This run uses the IHP SG13G2 PDK with a modified .lib file. The gates' delay, capacitance and power values were changed, so the results differ from those of the original IHP SG13G2. The other PDK files (.lef, .gds, wire RC) are unchanged.

**config.mk**
```make
export PLATFORM = ihp-sg13g2
export DESIGN_NAME = bh_run_ctrl
export DESIGN_NICKNAME = d
export VERILOG_FILES = /design/src/rtl/bh_pkg.sv /design/src/rtl/bh_run_ctrl_seq_counter.sv /design/src/rtl/bh_run_ctrl.sv
export SDC_FILE = /design/constraint.sdc
export NUM_CORES = 1
export LEC_CHECK = 0
export BUFFER_PORTS_ARGS = -buffer_cell sg13g2_buf_2
export CELL_PAD_IN_SITES_DETAIL_PLACEMENT = 1
export CELL_PAD_IN_SITES_GLOBAL_PLACEMENT = 1
export CORE_AREA = 20 20 175 101
export CTS_BUF_LIST = sg13g2_buf_4 sg13g2_buf_8 sg13g2_buf_16
export DETAILED_ROUTE_END_ITERATION = 10
export DIE_AREA = 0 0 195 121
export LIB_FILES = /design/modified/sg13g2_stdcell_typ_1p20V_25C.lib
export PLACE_DENSITY = 0.75
export SLEW_MARGIN = 25
export SYNTH_ARGS = -nofsm -noshare
export SYNTH_HDL_FRONTEND = slang
export SYNTH_SLANG_ARGS = --single-unit
```
**constraint.sdc**
```tcl
create_clock -name i_clock -period 1 [get_ports i_clock]
set_input_delay 0.1 -clock i_clock [delete_from_list [all_inputs] [get_ports i_clock]]
set_output_delay 0.1 -clock i_clock [all_outputs]
set_load 0.03 [all_outputs]
```
**src/rtl/bh_pkg.sv**
```systemverilog
// -----------------------------------------------------------------------------
// bh_pkg
// Shared definitions for the tape-machine run controller:
//   - default widths for tape, program memory and instruction words
//   - width of the shared index counter and of the RUN cycle counter
//   - controller state enum
//   - instruction encodings understood by the core
// -----------------------------------------------------------------------------
package bh_pkg;

    localparam int unsigned BH_TAPE_ADDR_W = 8;
    localparam int unsigned BH_TAPE_DATA_W = 8;
    localparam int unsigned BH_PRG_ADDR_W  = 8;
    localparam int unsigned BH_INSTR_W     = 3;

    // Index counter used for LOAD/FILL/CLEAR/DUMP addressing.
    localparam int unsigned BH_IDX_W = 8;

    // RUN cycle counter width and its saturation value.
    localparam int unsigned                BH_CYCLES_W   = 16;
    localparam logic [BH_CYCLES_W-1:0]     BH_CYCLES_MAX = '1;

    // LOAD stops on this address even without a last marker, so that FILL
    // always owns at least the final program address.
    localparam logic [BH_IDX_W-1:0] BH_LOAD_END_ADDR = 8'd254;

    typedef enum logic [2:0] {
        ST_IDLE  = 3'd0,
        ST_LOAD  = 3'd1,
        ST_FILL  = 3'd2,
        ST_CLEAR = 3'd3,
        ST_RUN   = 3'd4,
        ST_DUMP  = 3'd5,
        ST_DONE  = 3'd6
    } bh_state_t;

    // Instruction encodings: NOP 000, +/- 01x, >/< 10x, [/] 11x.
    typedef enum logic [2:0] {
        OP_NOP        = 3'b000,
        OP_INC        = 3'b010,
        OP_DEC        = 3'b011,
        OP_RIGHT      = 3'b100,
        OP_LEFT       = 3'b101,
        OP_LOOP_BEGIN = 3'b110,
        OP_LOOP_END   = 3'b111
    } bh_op_t;

endpackage

```
**src/rtl/bh_run_ctrl_seq_counter.sv**
```systemverilog
// -----------------------------------------------------------------------------
// seq_counter
// Up counter with synchronous clear, count enable and terminal-count flag.
// Clear has priority over enable. tc is high while the count is all ones,
// i.e. the final index is flagged before the counter would wrap.
// Ports:
//   clk   - rising-edge clock
//   rst_n - asynchronous active-low reset (count -> 0)
//   clr   - synchronous clear to 0
//   en    - advance by one
//   count - current count
//   tc    - count is at its maximum value
// -----------------------------------------------------------------------------
module seq_counter
    import bh_pkg::*;
#(
    parameter int unsigned W = BH_IDX_W
) (
    input  logic         clk,
    input  logic         rst_n,
    input  logic         clr,
    input  logic         en,
    output logic [W-1:0] count,
    output logic         tc
);

    logic [W-1:0] count_reg;

    always_ff @(posedge clk or negedge rst_n) begin
        if (!rst_n) begin
            count_reg <= '0;
        end else if (clr) begin
            count_reg <= '0;
        end else if (en) begin
            count_reg <= count_reg + W'(1);
        end
    end

    assign count = count_reg;
    assign tc    = &count_reg;

endmodule

```
**src/rtl/bh_run_ctrl.sv**
```systemverilog
// -----------------------------------------------------------------------------
// bh_run_ctrl
// Session controller for a tape-machine core. One session is:
//   LOAD  - accept program stream, write program memory from address 0
//   FILL  - pad program memory with NOP from program length L up to 255
//   CLEAR - take the tape port and zero all 256 cells
//   RUN   - release the core, count cycles until PC == L or abort
//   DUMP  - stream all 256 tape cells out with valid/ready
//   DONE  - idle with results held; a new start begins another session
// Ports:
//   i_clock, i_reset_n           - clock, async active-low reset
//   i_start, i_abort             - session start, early RUN termination
//   o_busy, o_done               - session in progress / finished
//   i_prg_valid/data/last, o_prg_ready        - program load stream
//   o_prgmem_we/addr/wdata                    - program memory write port
//   o_tape_sel/we/addr/wdata, i_tape_rdata    - tape port (sel=1: controller)
//   o_core_rst_n, o_core_run, i_core_pc       - core reset / enable / PC
//   o_dump_valid/data/last, i_dump_ready      - tape dump stream
//   o_cycles                                  - saturating RUN cycle count
// -----------------------------------------------------------------------------
module bh_run_ctrl
    import bh_pkg::*;
#(
    parameter int unsigned TAPE_ADDR_W = BH_TAPE_ADDR_W,
    parameter int unsigned TAPE_DATA_W = BH_TAPE_DATA_W,
    parameter int unsigned PRG_ADDR_W  = BH_PRG_ADDR_W,
    parameter int unsigned INSTR_W     = BH_INSTR_W
) (
    input  logic                   i_clock,
    input  logic                   i_reset_n,

    input  logic                   i_start,
    input  logic                   i_abort,
    output logic                   o_busy,
    output logic                   o_done,

    input  logic                   i_prg_valid,
    input  logic [INSTR_W-1:0]     i_prg_data,
    input  logic                   i_prg_last,
    output logic                   o_prg_ready,

    output logic                   o_prgmem_we,
    output logic [PRG_ADDR_W-1:0]  o_prgmem_addr,
    output logic [INSTR_W-1:0]     o_prgmem_wdata,

    output logic                   o_tape_sel,
    output logic                   o_tape_we,
    output logic [TAPE_ADDR_W-1:0] o_tape_addr,
    output logic [TAPE_DATA_W-1:0] o_tape_wdata,
    input  logic [TAPE_DATA_W-1:0] i_tape_rdata,

    output logic                   o_core_rst_n,
    output logic                   o_core_run,
    input  logic [PRG_ADDR_W-1:0]  i_core_pc,

    output logic                   o_dump_valid,
    output logic [TAPE_DATA_W-1:0] o_dump_data,
    output logic                   o_dump_last,
    input  logic                   i_dump_ready,

    output logic [BH_CYCLES_W-1:0] o_cycles
);

    bh_state_t state_reg, state_next;

    // Shared index: LOAD/FILL walk it continuously (FILL starts where LOAD
    // stopped, i.e. at L), then it is cleared for CLEAR and again for DUMP.
    logic [BH_IDX_W-1:0]    idx;
    logic                   idx_tc;
    logic                   idx_clr;
    logic                   idx_en;

    logic [PRG_ADDR_W-1:0]  len_reg;
    logic                   len_load;

    logic [BH_CYCLES_W-1:0] cycles_reg;
    logic                   cycles_clr;
    logic                   cycles_inc;

    logic                   run_exit;

    seq_counter #(
        .W (BH_IDX_W)
    ) u_idx (
        .clk   (i_clock),
        .rst_n (i_reset_n),
        .clr   (idx_clr),
        .en    (idx_en),
        .count (idx),
        .tc    (idx_tc)
    );

    assign run_exit = (i_core_pc == len_reg) || i_abort;

    always_ff @(posedge i_clock or negedge i_reset_n) begin
        if (!i_reset_n) begin
            state_reg <= ST_IDLE;
        end else begin
            state_reg <= state_next;
        end
    end

    always_ff @(posedge i_clock or negedge i_reset_n) begin
        if (!i_reset_n) begin
            len_reg <= '0;
        end else if (len_load) begin
            len_reg <= PRG_ADDR_W'(idx) + PRG_ADDR_W'(1);
        end
    end

    always_ff @(posedge i_clock or negedge i_reset_n) begin
        if (!i_reset_n) begin
            cycles_reg <= '0;
        end else if (cycles_clr) begin
            cycles_reg <= '0;
        end else if (cycles_inc && (cycles_reg != BH_CYCLES_MAX)) begin
            cycles_reg <= cycles_reg + BH_CYCLES_W'(1);
        end
    end

    assign o_cycles = cycles_reg;

    always_comb begin
        state_next     = state_reg;
        idx_clr        = 1'b0;
        idx_en         = 1'b0;
        len_load       = 1'b0;
        cycles_clr     = 1'b0;
        cycles_inc     = 1'b0;

        o_busy         = 1'b1;
        o_done         = 1'b0;
        o_prg_ready    = 1'b0;
        o_prgmem_we    = 1'b0;
        o_prgmem_addr  = '0;
        o_prgmem_wdata = '0;
        // The controller owns the tape outside RUN; ownership is dropped while
        // reset is asserted so every output reads 0 during reset.
        o_tape_sel     = i_reset_n;
        o_tape_we      = 1'b0;
        o_tape_addr    = '0;
        o_tape_wdata   = '0;
        o_core_rst_n   = 1'b0;
        o_core_run     = 1'b0;
        o_dump_valid   = 1'b0;
        o_dump_data    = '0;
        o_dump_last    = 1'b0;

        case (state_reg)
            ST_IDLE: begin
                o_busy = 1'b0;
                if (i_start) begin
                    state_next = ST_LOAD;
                    idx_clr    = 1'b1;
                    cycles_clr = 1'b1;
                end
            end

            ST_LOAD: begin
                o_prg_ready   = 1'b1;
                o_prgmem_addr = PRG_ADDR_W'(idx);
                if (i_prg_valid) begin
                    o_prgmem_we    = 1'b1;
                    o_prgmem_wdata = i_prg_data;
                    idx_en         = 1'b1;
                    if (i_prg_last || (idx == BH_LOAD_END_ADDR)) begin
                        len_load   = 1'b1;
                        state_next = ST_FILL;
                    end
                end
            end

            ST_FILL: begin
                o_prgmem_we    = 1'b1;
                o_prgmem_addr  = PRG_ADDR_W'(idx);
                o_prgmem_wdata = INSTR_W'(OP_NOP);
                idx_en         = 1'b1;
                if (idx_tc) begin
                    idx_clr    = 1'b1;
                    state_next = ST_CLEAR;
                end
            end

            ST_CLEAR: begin
                o_tape_we   = 1'b1;
                o_tape_addr = TAPE_ADDR_W'(idx);
                idx_en      = 1'b1;
                if (idx_tc) begin
                    idx_clr    = 1'b1;
                    state_next = ST_RUN;
                end
            end

            ST_RUN: begin
                o_tape_sel   = 1'b0;
                o_core_rst_n = 1'b1;
                o_core_run   = 1'b1;
                // The exit cycle itself is not counted: o_cycles reports the
                // cycles spent before the halt/abort condition was seen.
                if (run_exit) begin
                    state_next = ST_DUMP;
                end else begin
                    cycles_inc = 1'b1;
                end
            end

            ST_DUMP: begin
                o_core_rst_n = 1'b1;
                o_tape_addr  = TAPE_ADDR_W'(idx);
                o_dump_valid = 1'b1;
                o_dump_data  = i_tape_rdata;
                o_dump_last  = idx_tc;
                if (i_dump_ready) begin
                    idx_en = 1'b1;
                    if (idx_tc) begin
                        idx_clr    = 1'b1;
                        state_next = ST_DONE;
                    end
                end
            end

            ST_DONE: begin
                o_busy       = 1'b0;
                o_done       = 1'b1;
                o_core_rst_n = 1'b1;
                if (i_start) begin
                    state_next = ST_LOAD;
                    idx_clr    = 1'b1;
                    cycles_clr = 1'b1;
                end
            end

            default: begin
                state_next = ST_IDLE;
            end
        endcase
    end

endmodule

```
**ihp-sg13g2_excerpts/config.mk**
```make
# From ihp-sg13g2/config.mk (excerpt)
# The design's config.mk overrides what is set with ?=.
export DONT_USE_CELLS += \
sg13g2_lgcp_1 \
sg13g2_sighold \
sg13g2_slgcp_1 \
sg13g2_dfrbp_2
export IO_PLACER_V ?= Metal2
export IO_PLACER_H ?= Metal3
export MIN_ROUTING_LAYER    ?= Metal2
export MAX_ROUTING_LAYER    ?= Metal5
```
**ihp-sg13g2_excerpts/tech.lef**
```lef
# From ihp-sg13g2/lef/sg13g2_tech.lef (excerpt)
LAYER Metal2
  TYPE ROUTING ;
  DIRECTION VERTICAL ;
  PITCH 0.48 ;
  WIDTH 0.20 ;
END Metal2
LAYER Metal3
  TYPE ROUTING ;
  DIRECTION HORIZONTAL ;
  PITCH 0.42 ;
  WIDTH 0.20 ;
END Metal3
LAYER Metal4
  TYPE ROUTING ;
  DIRECTION VERTICAL ;
  PITCH 0.48 ;
  WIDTH 0.20 ;
END Metal4
LAYER Metal5
  TYPE ROUTING ;
  DIRECTION HORIZONTAL ;
  PITCH 0.42 ;
  WIDTH 0.20 ;
END Metal5
# From ihp-sg13g2/lef/sg13g2_stdcell.lef (excerpt)
SITE CoreSite
  CLASS CORE ;
  SIZE 0.48 BY 3.78 ;
END CoreSite
```
**ihp-sg13g2_excerpts/setRC.tcl**
```tcl
# From ihp-sg13g2/setRC.tcl (excerpt)
# Resistance in kohm and capacitance in pF, per um of wire. Final timing uses extracted values instead.
set_layer_rc -layer Metal2 -resistance 2.53519E-03 -capacitance 1.69121E-04
set_layer_rc -layer Metal3 -resistance 1.54329E-03 -capacitance 1.82832E-04
set_layer_rc -layer Metal4 -resistance 6.31424E-04 -capacitance 1.66454E-04
set_layer_rc -layer Metal5 -resistance 6.84051E-04 -capacitance 8.57431E-05
set_wire_rc -signal -resistance 2.07259E-03 -capacitance 1.73072E-04
set_wire_rc -clock -resistance 2.48603E-03 -capacitance 1.44812E-04
```
**ihp-sg13g2_excerpts/modified/cells.lib**
```liberty
/* Modified .lib (not the original IHP SG13G2 values) */
/* Excerpt of the modified library that the flow read. It holds, for a selection of cell families,
   the type with the most instances after synthesis (run 1). It also covers part of the worst setup
   path after layout (run 1). Delay tables are given for some arcs of that path, cut to the rows and
   columns near its slews and loads. Where several tables fit an arc's edges, the slowest sets its
   delay; tables that set no delay on this path are left out. The other tables are samples, cut to
   their first index points. Other cells, attributes and tables are omitted. */
/* /design/modified/sg13g2_stdcell_typ_1p20V_25C.lib (modified) */
library (sg13g2_stdcell_typ_1p20V_25C) {
  delay_model : table_lookup;
  capacitive_load_unit (1,pf);
  leakage_power_unit : "1pW";
  time_unit : "1ns";
  voltage_unit : "1V";
  input_threshold_pct_fall : 50;
  input_threshold_pct_rise : 50;
  nom_voltage : 1.2;
  output_threshold_pct_fall : 50;
  output_threshold_pct_rise : 50;
  slew_lower_threshold_pct_fall : 20;
  slew_lower_threshold_pct_rise : 20;
  slew_upper_threshold_pct_fall : 80;
  slew_upper_threshold_pct_rise : 80;
  power_lut_template (POWER_7x7ds1) {
    variable_1 : input_transition_time;
    variable_2 : total_output_net_capacitance;
  }
  lu_table_template (TIMING_DELAY_7x7ds1) {
    variable_1 : input_net_transition;
    variable_2 : total_output_net_capacitance;
  }
  power_lut_template (passive_POWER_7x1ds1) {
    variable_1 : input_transition_time;
  }
  cell (sg13g2_a21oi_1) {
    area : 9.072;
    cell_leakage_power : 74.41;
    pin (Y) {
      direction : "output";
      function : "!((A1*A2)+B1)";
      max_capacitance : 0.3;
      timing () {
        related_pin : "A1";
        timing_sense : negative_unate;
        timing_type : combinational;
        cell_rise (TIMING_DELAY_7x7ds1) {
          index_1 ("0.0186, 0.0966, 0.174");
          index_2 ("0.001, 0.0234, 0.039");
          values ( \
            "0.0262697, 0.100074, 0.150492", \
            "0.0406828, 0.118251, 0.168907", \
            "0.0485725, 0.133533, 0.184834" \
          );
        }
      }
    }
    pin (A1) {
      direction : "input";
      capacitance : 0.0030742;
      rise_capacitance : 0.00304564;
      fall_capacitance : 0.00310276;
    }
    pin (A2) {
      direction : "input";
      capacitance : 0.00311048;
      rise_capacitance : 0.00315774;
      fall_capacitance : 0.00306322;
    }
    pin (B1) {
      direction : "input";
      capacitance : 0.00293586;
      rise_capacitance : 0.00300778;
      fall_capacitance : 0.00286395;
    }
  }
  cell (sg13g2_and2_1) {
    area : 9.072;
    cell_leakage_power : 111.464;
    pin (X) {
      direction : "output";
      function : "(A*B)";
      max_capacitance : 0.3;
      internal_power () {
        related_pin : "B";
        rise_power (POWER_7x7ds1) {
          index_1 ("0.0186, 0.0966, 0.174");
          index_2 ("0.001, 0.0234");
          values ( \
            "0.0068338, 0.00718577", \
            "0.0066182, 0.00693328", \
            "0.00657892, 0.00684157" \
          );
        }
      }
    }
    pin (A) {
      direction : "input";
      capacitance : 0.0033816;
      rise_capacitance : 0.00338401;
      fall_capacitance : 0.00337918;
    }
    pin (B) {
      direction : "input";
      capacitance : 0.00337304;
      rise_capacitance : 0.00344403;
      fall_capacitance : 0.00330204;
    }
  }
  cell (sg13g2_and4_1) {
    area : 14.5152;
    pin (X) {
      direction : "output";
      function : "(A*B*C*D)";
      max_capacitance : 0.3;
      timing () {
        related_pin : "D";
        timing_sense : positive_unate;
        timing_type : combinational;
        cell_fall (TIMING_DELAY_7x7ds1) {
          index_1 ("0.0186, 0.0966");
          index_2 ("0.001, 0.0234");
          values ( \
            "0.0611654, 0.109569", \
            "0.0934967, 0.142298" \
          );
        }
      }
    }
    pin (A) {
      direction : "input";
      capacitance : 0.00315179;
      rise_capacitance : 0.00313401;
      fall_capacitance : 0.00316958;
    }
    pin (B) {
      direction : "input";
      capacitance : 0.0033194;
      rise_capacitance : 0.00336525;
      fall_capacitance : 0.00327354;
    }
    pin (C) {
      direction : "input";
      capacitance : 0.00331328;
      rise_capacitance : 0.00337151;
      fall_capacitance : 0.00325506;
    }
    pin (D) {
      direction : "input";
      capacitance : 0.00332387;
      rise_capacitance : 0.00339465;
      fall_capacitance : 0.00325307;
    }
  }
  cell (sg13g2_and4_2) {
    area : 16.3296;
    pin (X) {
      direction : "output";
      function : "(A*B*C*D)";
      max_capacitance : 0.6;
      timing () {
        related_pin : "B";
        timing_sense : positive_unate;
        timing_type : combinational;
        cell_rise (TIMING_DELAY_7x7ds1) {
          index_1 ("0.0186, 0.0966");
          index_2 ("0.001, 0.0468");
          values ( \
            "0.126237, 0.206842", \
            "0.151288, 0.23184" \
          );
        }
      }
    }
    pin (A) {
      direction : "input";
      capacitance : 0.00315698;
      rise_capacitance : 0.00314538;
      fall_capacitance : 0.00316859;
    }
    pin (B) {
      direction : "input";
      capacitance : 0.00331513;
      rise_capacitance : 0.00336719;
      fall_capacitance : 0.00326309;
    }
    pin (C) {
      direction : "input";
      capacitance : 0.00331222;
      rise_capacitance : 0.00337659;
      fall_capacitance : 0.00324785;
    }
    pin (D) {
      direction : "input";
      capacitance : 0.00332114;
      rise_capacitance : 0.00339803;
      fall_capacitance : 0.00324426;
    }
  }
  cell (sg13g2_buf_1) {
    area : 7.2576;
    cell_leakage_power : 69.4997;
    pin (X) {
      direction : "output";
      function : "A";
      max_capacitance : 0.3;
    }
    pin (A) {
      direction : "input";
      capacitance : 0.0028066;
      rise_capacitance : 0.00284299;
      fall_capacitance : 0.00277022;
    }
  }
  cell (sg13g2_buf_4) {
    area : 14.5152;
    pin (X) {
      direction : "output";
      function : "A";
      max_capacitance : 1.2;
      timing () {
        related_pin : "A";
        timing_sense : positive_unate;
        timing_type : combinational;
        cell_fall (TIMING_DELAY_7x7ds1) {
          index_1 ("0.0186, 0.0966");
          index_2 ("0.001, 0.0936, 0.156");
          values ( \
            "0.0355934, 0.0721882, 0.0923736", \
            "0.0569117, 0.0940813, 0.114356" \
          );
        }
      }
    }
    pin (A) {
      direction : "input";
      capacitance : 0.00459067;
      rise_capacitance : 0.00478541;
      fall_capacitance : 0.00439594;
    }
  }
  cell (sg13g2_dfrbpq_1) {
    area : 48.9888;
    cell_leakage_power : 367.572;
    pin (Q) {
      direction : "output";
      function : "IQ";
      max_capacitance : 0.3;
    }
    pin (CLK) {
      direction : "input";
      capacitance : 0.00360058;
      rise_capacitance : 0.00386016;
      fall_capacitance : 0.00329775;
      internal_power () {
        rise_power (passive_POWER_7x1ds1) {
          index_1 ("0.0186, 0.0966");
          values ( \
            "0.00563387, 0.00543685" \
          );
        }
      }
    }
    pin (D) {
      direction : "input";
      capacitance : 0.00184551;
      rise_capacitance : 0.00183239;
      fall_capacitance : 0.00185864;
    }
    pin (RESET_B) {
      direction : "input";
      capacitance : 0.00661266;
      rise_capacitance : 0.00662557;
      fall_capacitance : 0.00660189;
    }
    ff (IQ,IQN) {
      clear : "RESET_B'";
      clocked_on : "CLK";
      next_state : "D";
    }
  }
  cell (sg13g2_dfrbpq_2) {
    area : 50.8032;
    pin (Q) {
      direction : "output";
      function : "IQ";
      max_capacitance : 0.6;
      timing () {
        related_pin : "CLK";
        timing_sense : non_unate;
        timing_type : rising_edge;
        cell_rise (TIMING_DELAY_7x7ds1) {
          index_1 ("0.0186, 0.0966, 0.174");
          index_2 ("0.001, 0.0468, 0.078");
          values ( \
            "0.133983, 0.191396, 0.226243", \
            "0.164022, 0.221428, 0.256249", \
            "0.184572, 0.241965, 0.276753" \
          );
        }
      }
    }
    pin (CLK) {
      direction : "input";
      capacitance : 0.00361278;
      rise_capacitance : 0.00387279;
      fall_capacitance : 0.00330942;
    }
    pin (D) {
      direction : "input";
      capacitance : 0.00185026;
      rise_capacitance : 0.00183733;
      fall_capacitance : 0.00186321;
    }
    pin (RESET_B) {
      direction : "input";
      capacitance : 0.00666994;
      rise_capacitance : 0.0066834;
      fall_capacitance : 0.00665872;
    }
    ff (IQ,IQN) {
      clear : "RESET_B'";
      clocked_on : "CLK";
      next_state : "D";
    }
  }
  cell (sg13g2_inv_1) {
    area : 5.4432;
    cell_leakage_power : 49.7725;
    pin (Y) {
      direction : "output";
      function : "!(A)";
      max_capacitance : 0.3;
      timing () {
        related_pin : "A";
        timing_sense : negative_unate;
        timing_type : combinational;
        cell_rise (TIMING_DELAY_7x7ds1) {
          index_1 ("0.0186, 0.0966, 0.174");
          index_2 ("0.001, 0.0234");
          values ( \
            "0.0127501, 0.0526361", \
            "0.0246967, 0.078975", \
            "0.0306648, 0.0998386" \
          );
        }
      }
    }
    pin (A) {
      direction : "input";
      capacitance : 0.0030395;
      rise_capacitance : 0.00309435;
      fall_capacitance : 0.00298465;
    }
  }
  cell (sg13g2_mux2_1) {
    area : 18.144;
    cell_leakage_power : 160.12;
    pin (X) {
      direction : "output";
      function : "(!S*A0)+(S*A1)";
      max_capacitance : 0.3;
      timing () {
        related_pin : "S";
        timing_sense : negative_unate;
        timing_type : combinational;
        when : "(A0 * !A1)";
        cell_rise (TIMING_DELAY_7x7ds1) {
          index_1 ("0.0186, 0.0966, 0.174");
          index_2 ("0.001, 0.0234");
          values ( \
            "0.0808934, 0.129363", \
            "0.104204, 0.152746", \
            "0.118701, 0.167225" \
          );
        }
      }
      internal_power () {
        related_pin : "S";
        rise_power (POWER_7x7ds1) {
          index_1 ("0.0186, 0.0966");
          index_2 ("0.001, 0.0234");
          values ( \
            "0.00471992, 0.00491783", \
            "0.00467242, 0.0048603" \
          );
        }
      }
    }
    pin (A0) {
      direction : "input";
      capacitance : 0.00261372;
      rise_capacitance : 0.00265363;
      fall_capacitance : 0.0025738;
    }
    pin (A1) {
      direction : "input";
      capacitance : 0.00271153;
      rise_capacitance : 0.00275129;
      fall_capacitance : 0.00267178;
    }
    pin (S) {
      direction : "input";
      capacitance : 0.00474729;
      rise_capacitance : 0.00479079;
      fall_capacitance : 0.00470379;
    }
  }
  cell (sg13g2_nand2_1) {
    area : 7.2576;
    cell_leakage_power : 46.31;
    pin (Y) {
      direction : "output";
      function : "!(A*B)";
      max_capacitance : 0.3;
    }
    pin (A) {
      direction : "input";
      capacitance : 0.00265506;
      rise_capacitance : 0.00269343;
      fall_capacitance : 0.00261668;
    }
    pin (B) {
      direction : "input";
      capacitance : 0.00273987;
      rise_capacitance : 0.00284835;
      fall_capacitance : 0.00263138;
    }
  }
  cell (sg13g2_nand4_1) {
    area : 10.8864;
    pin (Y) {
      direction : "output";
      function : "!(A*B*C*D)";
      max_capacitance : 0.3;
      timing () {
        related_pin : "A";
        timing_sense : negative_unate;
        timing_type : combinational;
        cell_fall (TIMING_DELAY_7x7ds1) {
          index_1 ("0.0186, 0.0966");
          index_2 ("0.001, 0.0234");
          values ( \
            "0.0479994, 0.198416", \
            "0.0699584, 0.226381" \
          );
        }
      }
    }
    pin (A) {
      direction : "input";
      capacitance : 0.00264135;
      rise_capacitance : 0.00267027;
      fall_capacitance : 0.00261241;
    }
    pin (B) {
      direction : "input";
      capacitance : 0.00276951;
      rise_capacitance : 0.00285842;
      fall_capacitance : 0.00268059;
    }
    pin (C) {
      direction : "input";
      capacitance : 0.00278674;
      rise_capacitance : 0.00288735;
      fall_capacitance : 0.00268614;
    }
    pin (D) {
      direction : "input";
      capacitance : 0.00275939;
      rise_capacitance : 0.00287157;
      fall_capacitance : 0.00264723;
    }
  }
  cell (sg13g2_nor2_1) {
    area : 7.2576;
    cell_leakage_power : 87.0697;
    pin (Y) {
      direction : "output";
      function : "!(A+B)";
      max_capacitance : 0.3;
      timing () {
        related_pin : "A";
        timing_sense : negative_unate;
        timing_type : combinational;
        cell_rise (TIMING_DELAY_7x7ds1) {
          index_1 ("0.0186, 0.0966");
          index_2 ("0.001, 0.0234");
          values ( \
            "0.030622, 0.126229", \
            "0.0478957, 0.148949" \
          );
        }
      }
    }
    pin (A) {
      direction : "input";
      capacitance : 0.00386166;
      rise_capacitance : 0.00382547;
      fall_capacitance : 0.00389786;
    }
    pin (B) {
      direction : "input";
      capacitance : 0.00370721;
      rise_capacitance : 0.00380082;
      fall_capacitance : 0.00361358;
    }
  }
  cell (sg13g2_o21ai_1) {
    area : 9.072;
    cell_leakage_power : 105.111;
    pin (Y) {
      direction : "output";
      function : "!((A1+A2)*B1)";
      max_capacitance : 0.3;
      timing () {
        related_pin : "A1";
        timing_sense : negative_unate;
        timing_type : combinational;
        cell_rise (TIMING_DELAY_7x7ds1) {
          index_1 ("0.0186, 0.0966");
          index_2 ("0.001, 0.0234");
          values ( \
            "0.0387681, 0.129704", \
            "0.055302, 0.148499" \
          );
        }
      }
    }
    pin (A1) {
      direction : "input";
      capacitance : 0.00384357;
      rise_capacitance : 0.00394917;
      fall_capacitance : 0.00373797;
    }
    pin (A2) {
      direction : "input";
      capacitance : 0.00380828;
      rise_capacitance : 0.0040214;
      fall_capacitance : 0.00359517;
    }
    pin (B1) {
      direction : "input";
      capacitance : 0.00365898;
      rise_capacitance : 0.00376157;
      fall_capacitance : 0.00355639;
    }
  }
  cell (sg13g2_or3_1) {
    area : 12.7008;
    cell_leakage_power : 92.6615;
    pin (X) {
      direction : "output";
      function : "(A+B+C)";
      max_capacitance : 0.3;
    }
    pin (A) {
      direction : "input";
      capacitance : 0.00311308;
      rise_capacitance : 0.00312577;
      fall_capacitance : 0.00310039;
    }
    pin (B) {
      direction : "input";
      capacitance : 0.00303316;
      rise_capacitance : 0.00307726;
      fall_capacitance : 0.00298906;
    }
    pin (C) {
      direction : "input";
      capacitance : 0.0028837;
      rise_capacitance : 0.00299927;
      fall_capacitance : 0.00276814;
    }
  }
  cell (sg13g2_or4_1) {
    area : 14.5152;
    pin (X) {
      direction : "output";
      function : "(A+B+C+D)";
      max_capacitance : 0.3;
      timing () {
        related_pin : "C";
        timing_sense : positive_unate;
        timing_type : combinational;
        cell_fall (TIMING_DELAY_7x7ds1) {
          index_1 ("0.0966, 0.174, 0.3294");
          index_2 ("0.001, 0.0234");
          values ( \
            "0.166923, 0.242854", \
            "0.185511, 0.262186", \
            "0.215088, 0.294357" \
          );
        }
      }
    }
    pin (A) {
      direction : "input";
      capacitance : 0.00310542;
      rise_capacitance : 0.00312122;
      fall_capacitance : 0.00308962;
    }
    pin (B) {
      direction : "input";
      capacitance : 0.00299658;
      rise_capacitance : 0.0030387;
      fall_capacitance : 0.00295447;
    }
    pin (C) {
      direction : "input";
      capacitance : 0.00295727;
      rise_capacitance : 0.00301844;
      fall_capacitance : 0.0028961;
    }
    pin (D) {
      direction : "input";
      capacitance : 0.00285875;
      rise_capacitance : 0.00298388;
      fall_capacitance : 0.00273361;
    }
  }
  cell (sg13g2_tielo) {
    area : 7.2576;
    cell_leakage_power : 42.8075;
    pin (L_LO) {
      direction : "output";
      function : "0";
    }
  }
  cell (sg13g2_xor2_1) {
    area : 14.5152;
    cell_leakage_power : 107.194;
    pin (X) {
      direction : "output";
      function : "(A^B)";
      max_capacitance : 0.3;
      timing () {
        related_pin : "A";
        timing_sense : non_unate;
        timing_type : combinational;
        cell_rise (TIMING_DELAY_7x7ds1) {
          index_1 ("0.0186, 0.0966");
          index_2 ("0.001, 0.0234, 0.039");
          values ( \
            "0.0387593, 0.12584, 0.185482", \
            "0.0576441, 0.147686, 0.207522" \
          );
        }
      }
    }
    pin (A) {
      direction : "input";
      capacitance : 0.00637725;
      rise_capacitance : 0.00645315;
      fall_capacitance : 0.00630134;
    }
    pin (B) {
      direction : "input";
      capacitance : 0.00570053;
      rise_capacitance : 0.00579061;
      fall_capacitance : 0.00561044;
    }
  }
}
```
Results with the modified .lib:
**Cells and area after synthesis (run 1), for the excerpt's cell types**

Instances and area:

| library cell | number | area of all instances (µm²) |
|---|---|---|
| dfrbpq_1 | 35 | 1714.6 |
| and2_1 | 28 | 254.0 |
| nor2_1 | 26 | 188.7 |
| o21ai_1 | 23 | 208.7 |
| buf_1 | 22 | 159.7 |
| nand2_1 | 16 | 116.1 |
| inv_1 | 16 | 87.1 |
| mux2_1 | 15 | 272.2 |
| xor2_1 | 13 | 188.7 |
| a21oi_1 | 13 | 117.9 |
| nand4_1 | 8 | 87.1 |
| or3_1 | 5 | 63.5 |
| and4_1 | 4 | 58.1 |
| or4_1 | 3 | 43.5 |
| and4_2 | 1 | 16.3 |
| tielo | 1 | 7.3 |
| types not in the excerpt (12) | 61 | 631.4 |
| total | 290 | 4214.8 |

**Worst setup path after layout (run 1), arc by arc**

With extracted wires. A load is pins plus wire; the timer also models wire resistance, so a delay can differ from the table's value at that load.

- Path type: flip-flop to flip-flop
- Clock arrival at the launching flip-flop: 0.0964 ns

Arcs:

| library cell | arc | edge in and out | input wire delay (ns) | input slew (ns) | load capacitance (pF) | arc delay (ns) | arrival at the output (ns) |
|---|---|---|---|---|---|---|---|
| dfrbpq_2 | CLK -> Q | rise -> rise | 0.0000 | 0.0156 | 0.0250 | 0.1628 | 0.2591 |
| and4_2 | B -> X | rise -> rise | 0.0003 | 0.0499 | 0.0185 | 0.1670 | 0.4264 |
| nand4_1 | A -> Y | rise -> fall | 0.0002 | 0.0568 | 0.0084 | 0.1096 | 0.5363 |
| or4_1 | C -> X | fall -> fall | 0.0001 | 0.1076 | 0.0093 | 0.1977 | 0.7340 |
| buf_4 | A -> X | fall -> fall | 0.0001 | 0.0527 | 0.0238 | 0.0539 | 0.7880 |
| and4_1 | D -> X | fall -> fall | 0.0002 | 0.0187 | 0.0060 | 0.0721 | 0.8603 |
| mux2_1 | S -> X | fall -> rise | 0.0001 | 0.0260 | 0.0028 | 0.0869 | 0.9473 |

- Data arrival time: 0.9473 ns
- Data required time: 1.0053 ns
- Path slack: 0.0580 ns

Results with the modified .lib:
==> results.md, run 1 <==
- Status: finished clean
- Die width: between 150 and 200 µm
- Critical Path Start: o_cycles[7]
- R2R cell count: 6
- Final max-slew violation count: 0
- CP endpoint kind: flip-flop
- Detail Route Antenna Nets: 0
- CP max stage delay: roughly 0.2 ns
- IO Port Bufs: 78
- Post-synth cell types: 28
- Clock transition at path regs: 0.02 ns
- DR vias/cell: ~5.7
- Post-synthesis instance area: between 0.004 and 0.005 mm²
- First-pass GRT wire length: 17.32 mm
- Share of cells above drive strength 1: 0.2506
- DR pass1 iterations: 4
- CTS root buf: buf_8
- Buf/Inv on CP: 1
- Routed WL: ~11 mm
- DIE AREA: around 0.024 mm²
- Power Density: 782.9 mW/mm²
- Core Footprint: about 0.012 mm²
- Worst EP arrival: around 0.95 ns
- Final worst path period share: 0.9420
- Slew HR: 0.9293
- Tapcells: 0
- Max_cap viols: 0
- Worst IR drop on VDD: roughly 0.0094 V
- Final Skew: 0.003715 ns
- CP required: 1.01 ns
- Final Util: 0.4685
- Leak: roughly 280 nW
- Hold WS: 0.1696 ns
- Max reg flops: 16
- Worst path slowest cell: or4_1
- Worst-path fanout max: 6
- Multi-input logic area: 0.002268 mm²
- Crit-path leading delay family: simple AND/OR/NAND/NOR gates
- Slew @ Worst Pin: approximately 0.18 ns
- Max frequency: around 1100 MHz
- CTS Buf Count: 9
- Die Ht: approximately 120 µm
- Sequential share of the synthesized area: 0.4068
- FF+latch count, synth: 35
- IO Pins: 87
- # fillers: approximately 860
- Minimum clock period: 0.9420 ns
- Worst Hold Class: primary input to asynchronous set/reset pin
- RR Endpoint: o_cycles[5]
- Detail Placement HPWL: 9.190 mm
- Area grow syn2layout: 29.88%
- # diodes: 0
- Worst Setup EP: o_cycles[5]
- CP Cell Sequence: and4_2 > nand4_1 > or4_1 > buf_4 > and4_1 > mux2_1
- CTS H-Tree Depth: 3
- Pins over their fanout limit: 0
- Cell count after synthesis: 290
- R2R Setup Slk: about 0.058 ns
- R2R Path Start: o_cycles[7]
- CTS tree: done
- Routability cong.: approximately 0.53
- Wire per inst: about 27 µm
- Vias in the first global route: about 2500
- Antenna violations before repair: 0
- Syn. warnings: 1
- Average cell area after synthesis: about 15 µm²
- Global-route usage over all layers: 0.06437
- Largest net degree at the start of global routing: 9
- Worst-Skew Late Latency: roughly 0.1 ns
- Drc violations: 0
- Initial Utilization: 0.3607
- RSZ-0062 raised after global routing: false
- Critical Path Start Type: flip-flop
- Row count: 20
- Initial DRC count: around 150
- Clk sinks: 35
- Nets: between 400 and 500
- Total grt overflow: 0
- Setup CP Type: flip-flop to flip-flop
- DR vias: 2375
- Clock buffer depth: 2
- Levels on crit path: 6
- Sequential cell area: approximately 0.0017 mm²
- Final setup vio count: 0
- Hold Violations, Final: 0
-- where the power goes --
part           internal, mW  switching (mW)
logic                 0.563            1.33
registers              1.23           0.197
clock network         0.476           0.491
-- layer usage --
| metal | up-vias | wire length [µm] | GRT usage |
|---|---|---|---|
| Metal2 | 1090 | 6894 | 0.1871 |
| Metal5 | - | 0 | 0 |
| Metal4 | 0 | 163 | 0.0001978 |
| Metal1 | 1254 | - | - |
| Metal3 | 31 | 4138 | 0.08521 |
-- layout by cell type (no fill, tap or decap), drive strengths merged --
cell type and n:
a21oi 13, buf 137, nor2 26, a21o 4, nor2b 9, xnor2 4, or4 3, nand2b 6
nand4 8, and4 5, or2 2, mux2 15, dfrbpq 35, inv 23, xor2 13, and2 28
and3 2, tielo 8, o21ai 23, nand3b 3, or3 5, nor3 14, nand3 10, nor4 6
a22oi 1, nand2 16
-- kinds of logic after synthesis --
logic type / count (synthesis) / share of synthesized area
compound gates: 41 / 0.09211
other cells: 1 / 0.001722
simple gates: 143 / 0.3177
buf+inv: 38 / 0.05855
mux: 15 / 0.06457
xor+xnor: 17 / 0.05855
flops: 35 / 0.4068
-- cells in the mapped netlist (all sizes together) --
cell / n / area, µm²
a21o: 4 / 50.80
a21oi: 13 / 117.9
a22oi: 1 / 10.85
and2: 28 / 254.0
and3: 2 / 25.40
and4: 5 / 74.39
buf: 22 / 159.7
dfrbpq: 35 / 1715
inv: 16 / 87.09
mux2: 15 / 272.2
nand2: 16 / 116.1
nand2b: 6 / 54.43
nand3: 10 / 90.72
nand3b: 3 / 38.10
nand4: 8 / 87.09
nor2: 26 / 188.7
nor2b: 9 / 81.65
nor3: 14 / 127.0
nor4: 6 / 76.20
o21ai: 23 / 208.7
or2: 2 / 18.14
or3: 5 / 63.50
or4: 3 / 43.55
tielo: 1 / 7.258
xnor2: 4 / 58.06
xor2: 13 / 188.7
-- layout make-up --
type / count / share of cell area
timing repair buffer: 128 / 0.1989
tie: 8 / 0.01061
clock inverter: 7 / 0.006961
inverter: 16 / 0.01591
multi-input combinational: 216 / 0.4143
clock buffer: 9 / 0.03878
sequential: 35 / 0.3146
-- worst min path at each step --
stage                        endpoint  slack, ns  cells past startpoint
after floorplan            len_reg[0]       0.18                      0
after global placement     len_reg[0]       0.22                      2
after detailed placement   len_reg[6]       0.22                      2
after CTS                 o_cycles[3]       0.16                      1
after global routing      o_cycles[2]       0.16                      1
final                     o_cycles[2]       0.17                      1
-- metrics by stage --
| stage | instances | instance area [µm²] | TNS, ns | setup WS [ns] | power [mW] |
|---|---|---|---|---|---|
| after CTS | 418 | 5432 | 0 | 0.0001029 | 4.317 |
| final | 419 | 5474 | 0 | 0.05801 | 4.286 |
| after floorplan | 297 | 4273 | -0.2503 | -0.03103 | 2.637 |
| after global placement | 402 | 5182 | 0 | 0.06755 | 3.228 |
| after detailed placement | 402 | 5182 | 0 | 0.03184 | 3.315 |
| after global routing | 419 | 5474 | 0 | 0.005928 | 4.607 |
-- repair_timing --
action | CTS | global route
setup buffers | 0 | 1
endpoints found under the setup margin | 0 | 24
hold buffers | 0 | 0
hold endpoints to repair | 0 | 0
gates resized for setup | 0 | 8
Note: power is estimated with default switching activity, not from simulation.
==> inputs of run 2 (changes only) <==
Settings changed: BUFFER_PORTS_ARGS -buffer_cell sg13g2_buf_2 to default, CORE_AREA 20 20 175 101 to 20 20 162 95, DIE_AREA 0 0 195 121 to 0 0 182 115, DONT_BUFFER_PORTS from default to 1, PLACE_DENSITY 0.75 to 0.77.
Results with the modified .lib:
==> run 2 against run 1 <==
  * Utilization rose by 2.8 points
  * Worst hold slack got worse by 0.087 ns
  * Register-to-register slack barely moved
  * Via count fell by 6.8%
  * Flip-flop and latch count did not move
  * Clock power fell by 0.8%
  * Wire length fell by 1.5%
  * Largest power group unchanged
  * Highest routed layer unchanged
==> results.md, run 2 (synthesis gave the netlist of run 1 again) <==
- DR vias/cell: 6.150 (+8.5%)
- Die Ht: 115 µm (-5.0%)
- IO Pins: 87 (unchanged)
- Nets: 381 (-13%)
- Max frequency: 1053 MHz (-0.82%)
- Setup CP Type: flip-flop to flip-flop
- DR pass1 iterations: 4 (unchanged)
- Global-route usage over all layers: 0.07147 (+0.007105)
- Routability cong.: 0.5943 (+12%)
- Antenna violations before repair: 0 (unchanged)
- First-pass GRT wire length: 16.66 mm (-3.8%)
- Status: finished clean
- Minimum clock period: 0.9498 ns (+0.007794 ns)
- Placed cell areas: 0.004725 mm² (-8.8%)
- Share of cells above drive strength 1: 0.1139 (-0.1367)
- CP endpoint kind: flip-flop
- Core Footprint: 0.01017 mm² (-13%)
- Buf/Inv on CP: 2 (+1)
- Worst-path fanout max: 6 (unchanged)
- Design Area, Final: 0.005053 mm² (-7.7%)
- Max_cap viols: 0 (unchanged)
- Crit-path leading delay family: simple AND/OR/NAND/NOR gates
- Vias in the first global route: 2381 (-5.3%)
- Final setup vio count: 0 (unchanged)
- Wire per inst: 30.63 µm (+15%)
- Final Skew: 0.002415 ns (-0.001300 ns)
- # diodes: 0 (unchanged)
- Hold WS: 0.08303 ns (-0.08658 ns)
- Row count: 19 (-5.0%)
- Slew HR: 0.9151 (-0.01417)
- CTS tree: done
- Fin worst setup slack: 0.05021 ns (-0.007794 ns)
- Initial Utilization: 0.4145 (+0.05374)
- Routed WL: 11.03 mm (-1.5%)
- Worst IR drop on VDD: 0.007323 V (-22%)
- CTS root buf: buf_8
- Worst Hold Class: primary input to asynchronous set/reset pin
- CTS Buf Count: 9 (unchanged)
- Drc violations: 0 (unchanged)
- Hold Violations, Final: 0 (unchanged)
- Leading cell types in the layout, fill and taps excluded: buf_1 (50), dfrbpq_1 (31), and2_1 (27)
- CP max stage delay: 0.17 ns (-0.03 ns)
- Final max-slew violation count: 0 (unchanged)
- Worst-Skew Late Latency: 0.10 ns (about the same)
- Worst path slowest cell: and4_2
- Critical Path Start Type: flip-flop
- CP required: 1.00 ns (about the same)
- Worst EP arrival: 0.95 ns (about the same)
- CP Cell Sequence: and4_2 > nand4_1 > buf_1 > nor4_2 > buf_2 > nor3_1 > mux2_1
- Detail Route Antenna Nets: 0 (unchanged)
- Clock transition at path regs: 0.02 ns (about the same)
- DR vias: 2214 (-6.8%)
- Final worst path period share: 0.9498 (+0.007794)
- Largest net degree at the start of global routing: 37 (+28)
- Area grow syn2layout: 19.89%
- Pins over their fanout limit: 0 (unchanged)
- CTS H-Tree Depth: 3 (unchanged)
- Detail Placement HPWL: 9.001 mm (-2.1%)
- Tapcells: 0 (unchanged)
- DIE AREA: 0.02093 mm² (-11%)
- Placed cells: 340 (-15%)
- Power Total: 4.095 mW (-4.4%)
- Clock buffer depth: 2 (unchanged)
- Power Density: 810.4 mW/mm² (+3.5%)
- Slew @ Worst Pin: 0.2129 ns (+0.03553 ns)
- Leak: 231.4 nW (-16%)
- IO Port Bufs: 0 (-100%)
- Most common cell after layout, fill and taps aside: buf_1
- Initial DRC count: 80 (-45%)
- Total grt overflow: 0 (unchanged)
- Max reg flops: 16 (unchanged)
- Clk sinks: 35 (unchanged)
- Fin cells: 360 (-14%)
- Die width: 182 µm (-6.7%)
- Pre-CTS WS: -0.06861 ns (-0.1004 ns)
==> run 2: cell count changes in the layout (fill, tap and decap cells not counted), sizes merged <==
cell	delta
buf	-59
==> run 2: metrics by stage <==
stage | utilization | setup TNS, ns
after floorplan | - | -0.2503
final | 0.4969 | 0
after global placement | 0.4646 | -0.02241
after CTS | 0.4921 | 0
after global routing | 0.4969 | -0.005312
after detailed placement | 0.4646 | -0.1057
==> run 2: final cells by class <==
cell class | count | area [µm²]
fillers | 722 | 5117
multi-input cells | 216 | 2279
flip-flops and latches | 35 | 1722
repair buffers | 69 | 656.8
clock buffers | 9 | 212.3
inverters | 16 | 87.09
tie cells | 8 | 58.06
clock inverters | 7 | 38.10
==> run 2: per-layer routing <==
layer / global-route usage / routed length (µm) / share of wire
Metal2: 0.1820 / 6012 / 0.55
Metal5: 0 / 0 / 0
Metal4: 0 / 23 / 0.0021
Metal3: 0.1141 / 4992 / 0.45
==> run 2: worst paths after layout <==
check	cells past startpoint	end	slack, ns	start
setup / recovery	7	o_cycles[9]	0.05	o_cycles[8]
hold / removal	0	o_cycles[3]	0.08	i_reset_n
setup reg to reg	7	o_cycles[9]	0.05	o_cycles[8]
hold reg to reg	2	len_reg[0]	0.22	len_reg[0]
max in group asynchronous	0	o_cycles[11]	0.88	i_reset_n
min in group i_clock	3	state_reg[2]	0.13	i_start
==> run 2: worst reg2reg max path, delay by kind of cell (launching register included) <==
kind,cells,stage delay (ns)
simple gates,4,0.45
flops,1,0.15
mux,1,0.09
buf+inv,2,0.17
==> run 2: where the power goes <==
group	switching, mW	internal (mW)
Clock	0.484	0.476
Combinational	1.25	0.437
Sequential	0.220	1.23
==> run 2: repair_timing <==
item | CTS | global route
pin swaps | 0 | 9
setup buffers | 1 | 3
endpoints found under the setup margin | 11 | 44
resized for setup | 3 | 8
hold buffers | 0 | 0
==> inputs of run 3 (changes only) <==
Settings changed: MAX_ROUTING_LAYER from default to Metal4.
Results with the modified .lib:
==> run 3 against run 2 <==
  * Clock skew is essentially flat
  * Setup slack better by 0.0073 ns
  * Highest routed layer unchanged
  * Via count down 0.99%
  * Global-route usage increased by 2.9 points
  * Critical path depth stayed put
  * Critical path type unchanged
  * Cell count did not move
  * First-iteration DRC count decreased by 3.8%
==> results.md, run 3 (synthesis gave the netlist of run 1 again) <==
- Fin cells: 360 (unchanged)
- CP Cell Sequence: and4_2 > nand4_1 > buf_1 > nor4_2 > buf_2 > nor3_1 > mux2_1
- Wire per inst: 30.52 µm (-0.37%)
- Worst EP arrival: 0.95 ns (about the same)
- CTS tree: done
- Nets: 381 (unchanged)
- Clk sinks: 35 (unchanged)
- # fillers: 722 (unchanged)
- Slew @ Worst Pin: 0.2129 ns (-0.000001431 ns)
- First-pass GRT wire length: 16.70 mm (+0.22%)
- Levels on crit path: 7 (unchanged)
- Setup TNS Final: 0 ns (unchanged)
- Worst-Skew Late Latency: 0.10 ns (about the same)
- Hold Violations, Final: 0 (unchanged)
- Sequential cell area: 0.001722 mm² (unchanged)
- R2R Setup Slk: 0.06 ns (about the same)
- Antenna violations before repair: 0 (unchanged)
- Worst-path fanout max: 6 (unchanged)
- IO Pins: 87 (unchanged)
- Routability cong.: 0.7451 (+25%)
- Slew HR: 0.9151 (unchanged)
- Vias in the first global route: 2398 (+0.71%)
- Int Pwr: 2.139 mW (about the same)
- # diodes: 0 (unchanged)
- Max reg flops: 16 (unchanged)
- Initial DRC count: 77 (-3.8%)
- Multi-input logic area: 0.002279 mm² (unchanged)
- Setup CP Type: flip-flop to flip-flop
- CP endpoint kind: flip-flop
- Sw power: 1.947 mW (-0.44%)
- Final max-slew violation count: 0 (unchanged)
- Drc violations: 0 (unchanged)
- CP max stage delay: 0.17 ns (about the same)
- DR vias/cell: 6.089 (-0.99%)
- Gate power share: 0.412 (about the same)
- Leading cell types in the layout, fill and taps excluded: buf_1 (50), dfrbpq_1 (31), and2_1 (27)
- Leak: 231.4 nW (unchanged)
- Clock transition at path regs: 0.02 ns (about the same)
- Max_cap viols: 0 (unchanged)
- Core Footprint: 0.01017 mm² (unchanged)
- Initial Utilization: 0.4145 (unchanged)
- Critical Path Start Type: flip-flop
- Area grow syn2layout: 19.89% (unchanged)
- Power Total: 4.086 mW (-0.21%)
- Hold WS: 0.08241 ns (-0.0006223 ns)
- R2R Path Start: o_cycles[8]
- Status: finished clean
- CP required: 1.00 ns (about the same)
- Worst IR drop on VDD: 0.007290 V (-0.45%)
- DIE AREA: 0.02093 mm² (unchanged)
- Row count: 19 (unchanged)
- Final Skew: 0.002141 ns (-0.0002740 ns)
- Tapcells: 0 (unchanged)
- CTS root buf: buf_8
- IO Port Bufs: 0 (unchanged)
- R2R cell count: 7 (unchanged)
- Die width: 182 µm (unchanged)
- Metal3 usage: 0.1135 (-0.0006560)
- GRT busiest layer: Metal2
- Power Density: 808.7 mW/mm² (-0.21%)
- Die Ht: 115 µm (unchanged)
- Most common cell after layout, fill and taps aside: buf_1
- Worst Setup EP: o_cycles[12]
- Metal2 Resource Use GR: 0.1832 (+0.001146)
- Share of cells above drive strength 1: 0.1139 (unchanged)
- Metal2 Wirelength: 6.005 mm (-0.12%)
- DR pass1 iterations: 4 (unchanged)
- CTS H-Tree Depth: 3 (unchanged)
- Detail Route Antenna Nets: 0 (unchanged)
- Worst Hold Class: primary input to asynchronous set/reset pin
- Total grt overflow: 0 (unchanged)
- Worst path slowest cell: and4_2
- DR vias: 2192 (-0.99%)
- Crit-path leading delay family: simple AND/OR/NAND/NOR gates
- Routed WL: 10.99 mm (-0.37%)
- RR Endpoint: o_cycles[12]
- Max frequency: 1061 MHz (+0.77%)
- WL Metal4: 20 µm (-13%)
- CTS Buf Count: 9 (unchanged)
- Minimum clock period: 0.9425 ns (-0.007251 ns)
- Detail Placement HPWL: 9.001 mm (unchanged)
- Placed cells: 340 (unchanged)
- Sequential fraction of design power: 0.354 (about the same)
- GR Util Metal4: 0 (unchanged)
- Largest net degree at the start of global routing: 37 (unchanged)
- Switching Fraction: 0.4766 (-0.001106)
- Critical Path Start: o_cycles[8]
- Pins over their fanout limit: 0 (unchanged)
- Clock share of power: 0.234 (about the same)
- Final worst path period share: 0.9425 (-0.007251)
- Global-route usage over all layers: 0.1006 (+0.02912)
- Buf/Inv on CP: 2 (unchanged)
- Clock buffer depth: 2 (unchanged)
- Metal3 wire len: 4.960 mm (-0.64%)
- Final setup vio count: 0 (unchanged)
run 3: power groups by stage:
stage,Sequential [mW],Clock [mW],Combinational [mW]
after floorplan,1.47,0,1.17
after global placement,1.44,0,1.58
after detailed placement,1.45,0,1.64
after CTS,1.45,0.971,1.67
after global routing,1.48,1.02,1.87
final,1.45,0.955,1.69
run 3: how the worst min path moves through the flow:
stage / from / end / cells after the start
after floorplan: i_reset_n / len_reg[0] / 0
final: i_reset_n / o_cycles[3] / 0
after global placement: i_reset_n / o_cycles[3] / 0
after CTS: i_reset_n / o_cycles[2] / 0
after detailed placement: i_reset_n / o_cycles[0] / 0
after global routing: i_reset_n / o_cycles[2] / 0
run 3: repair_timing:
| action | CTS | global route |
|---|---|---|
| pin swaps | 0 | 9 |
| endpoints found under the setup margin | 11 | 44 |
| setup buffers | 1 | 3 |
| resized for setup | 3 | 8 |
| hold buffers | 0 | 0 |
run 3: metal layers:
layer   part of all wire  vias up
Metal1                 -     1137
Metal2              0.55     1048
Metal3              0.45        7
Metal4            0.0018        0
Metal5                 0        -
run 3: layout make-up:
type                            count  share of cell area
Inverter                           16             0.01724
Tie cell                            8             0.01149
Clock inverter                      7            0.007540
Sequential cell                    35              0.3408
Timing Repair Buffer               69              0.1300
Clock buffer                        9             0.04201
Multi-Input combinational cell    216              0.4510
run 3: stage by stage:
step | util | area (µm²) | setup WS, ns
CTS | 0.4921 | 5004 | 0.002307
finish | 0.4969 | 5053 | 0.05746
floorplan | - | 4273 | -0.03103
global placement | 0.4646 | 4725 | -0.02241
detailed placement | 0.4646 | 4725 | -0.06861
global route | 0.4969 | 5053 | -0.004054
run 3: worst register-to-register path, delay by kind of cell (launching register included):
kind / cells / stage delay [ns]
simple gates: 4 / 0.45
buf+inv: 2 / 0.17
flops: 1 / 0.15
mux: 1 / 0.09
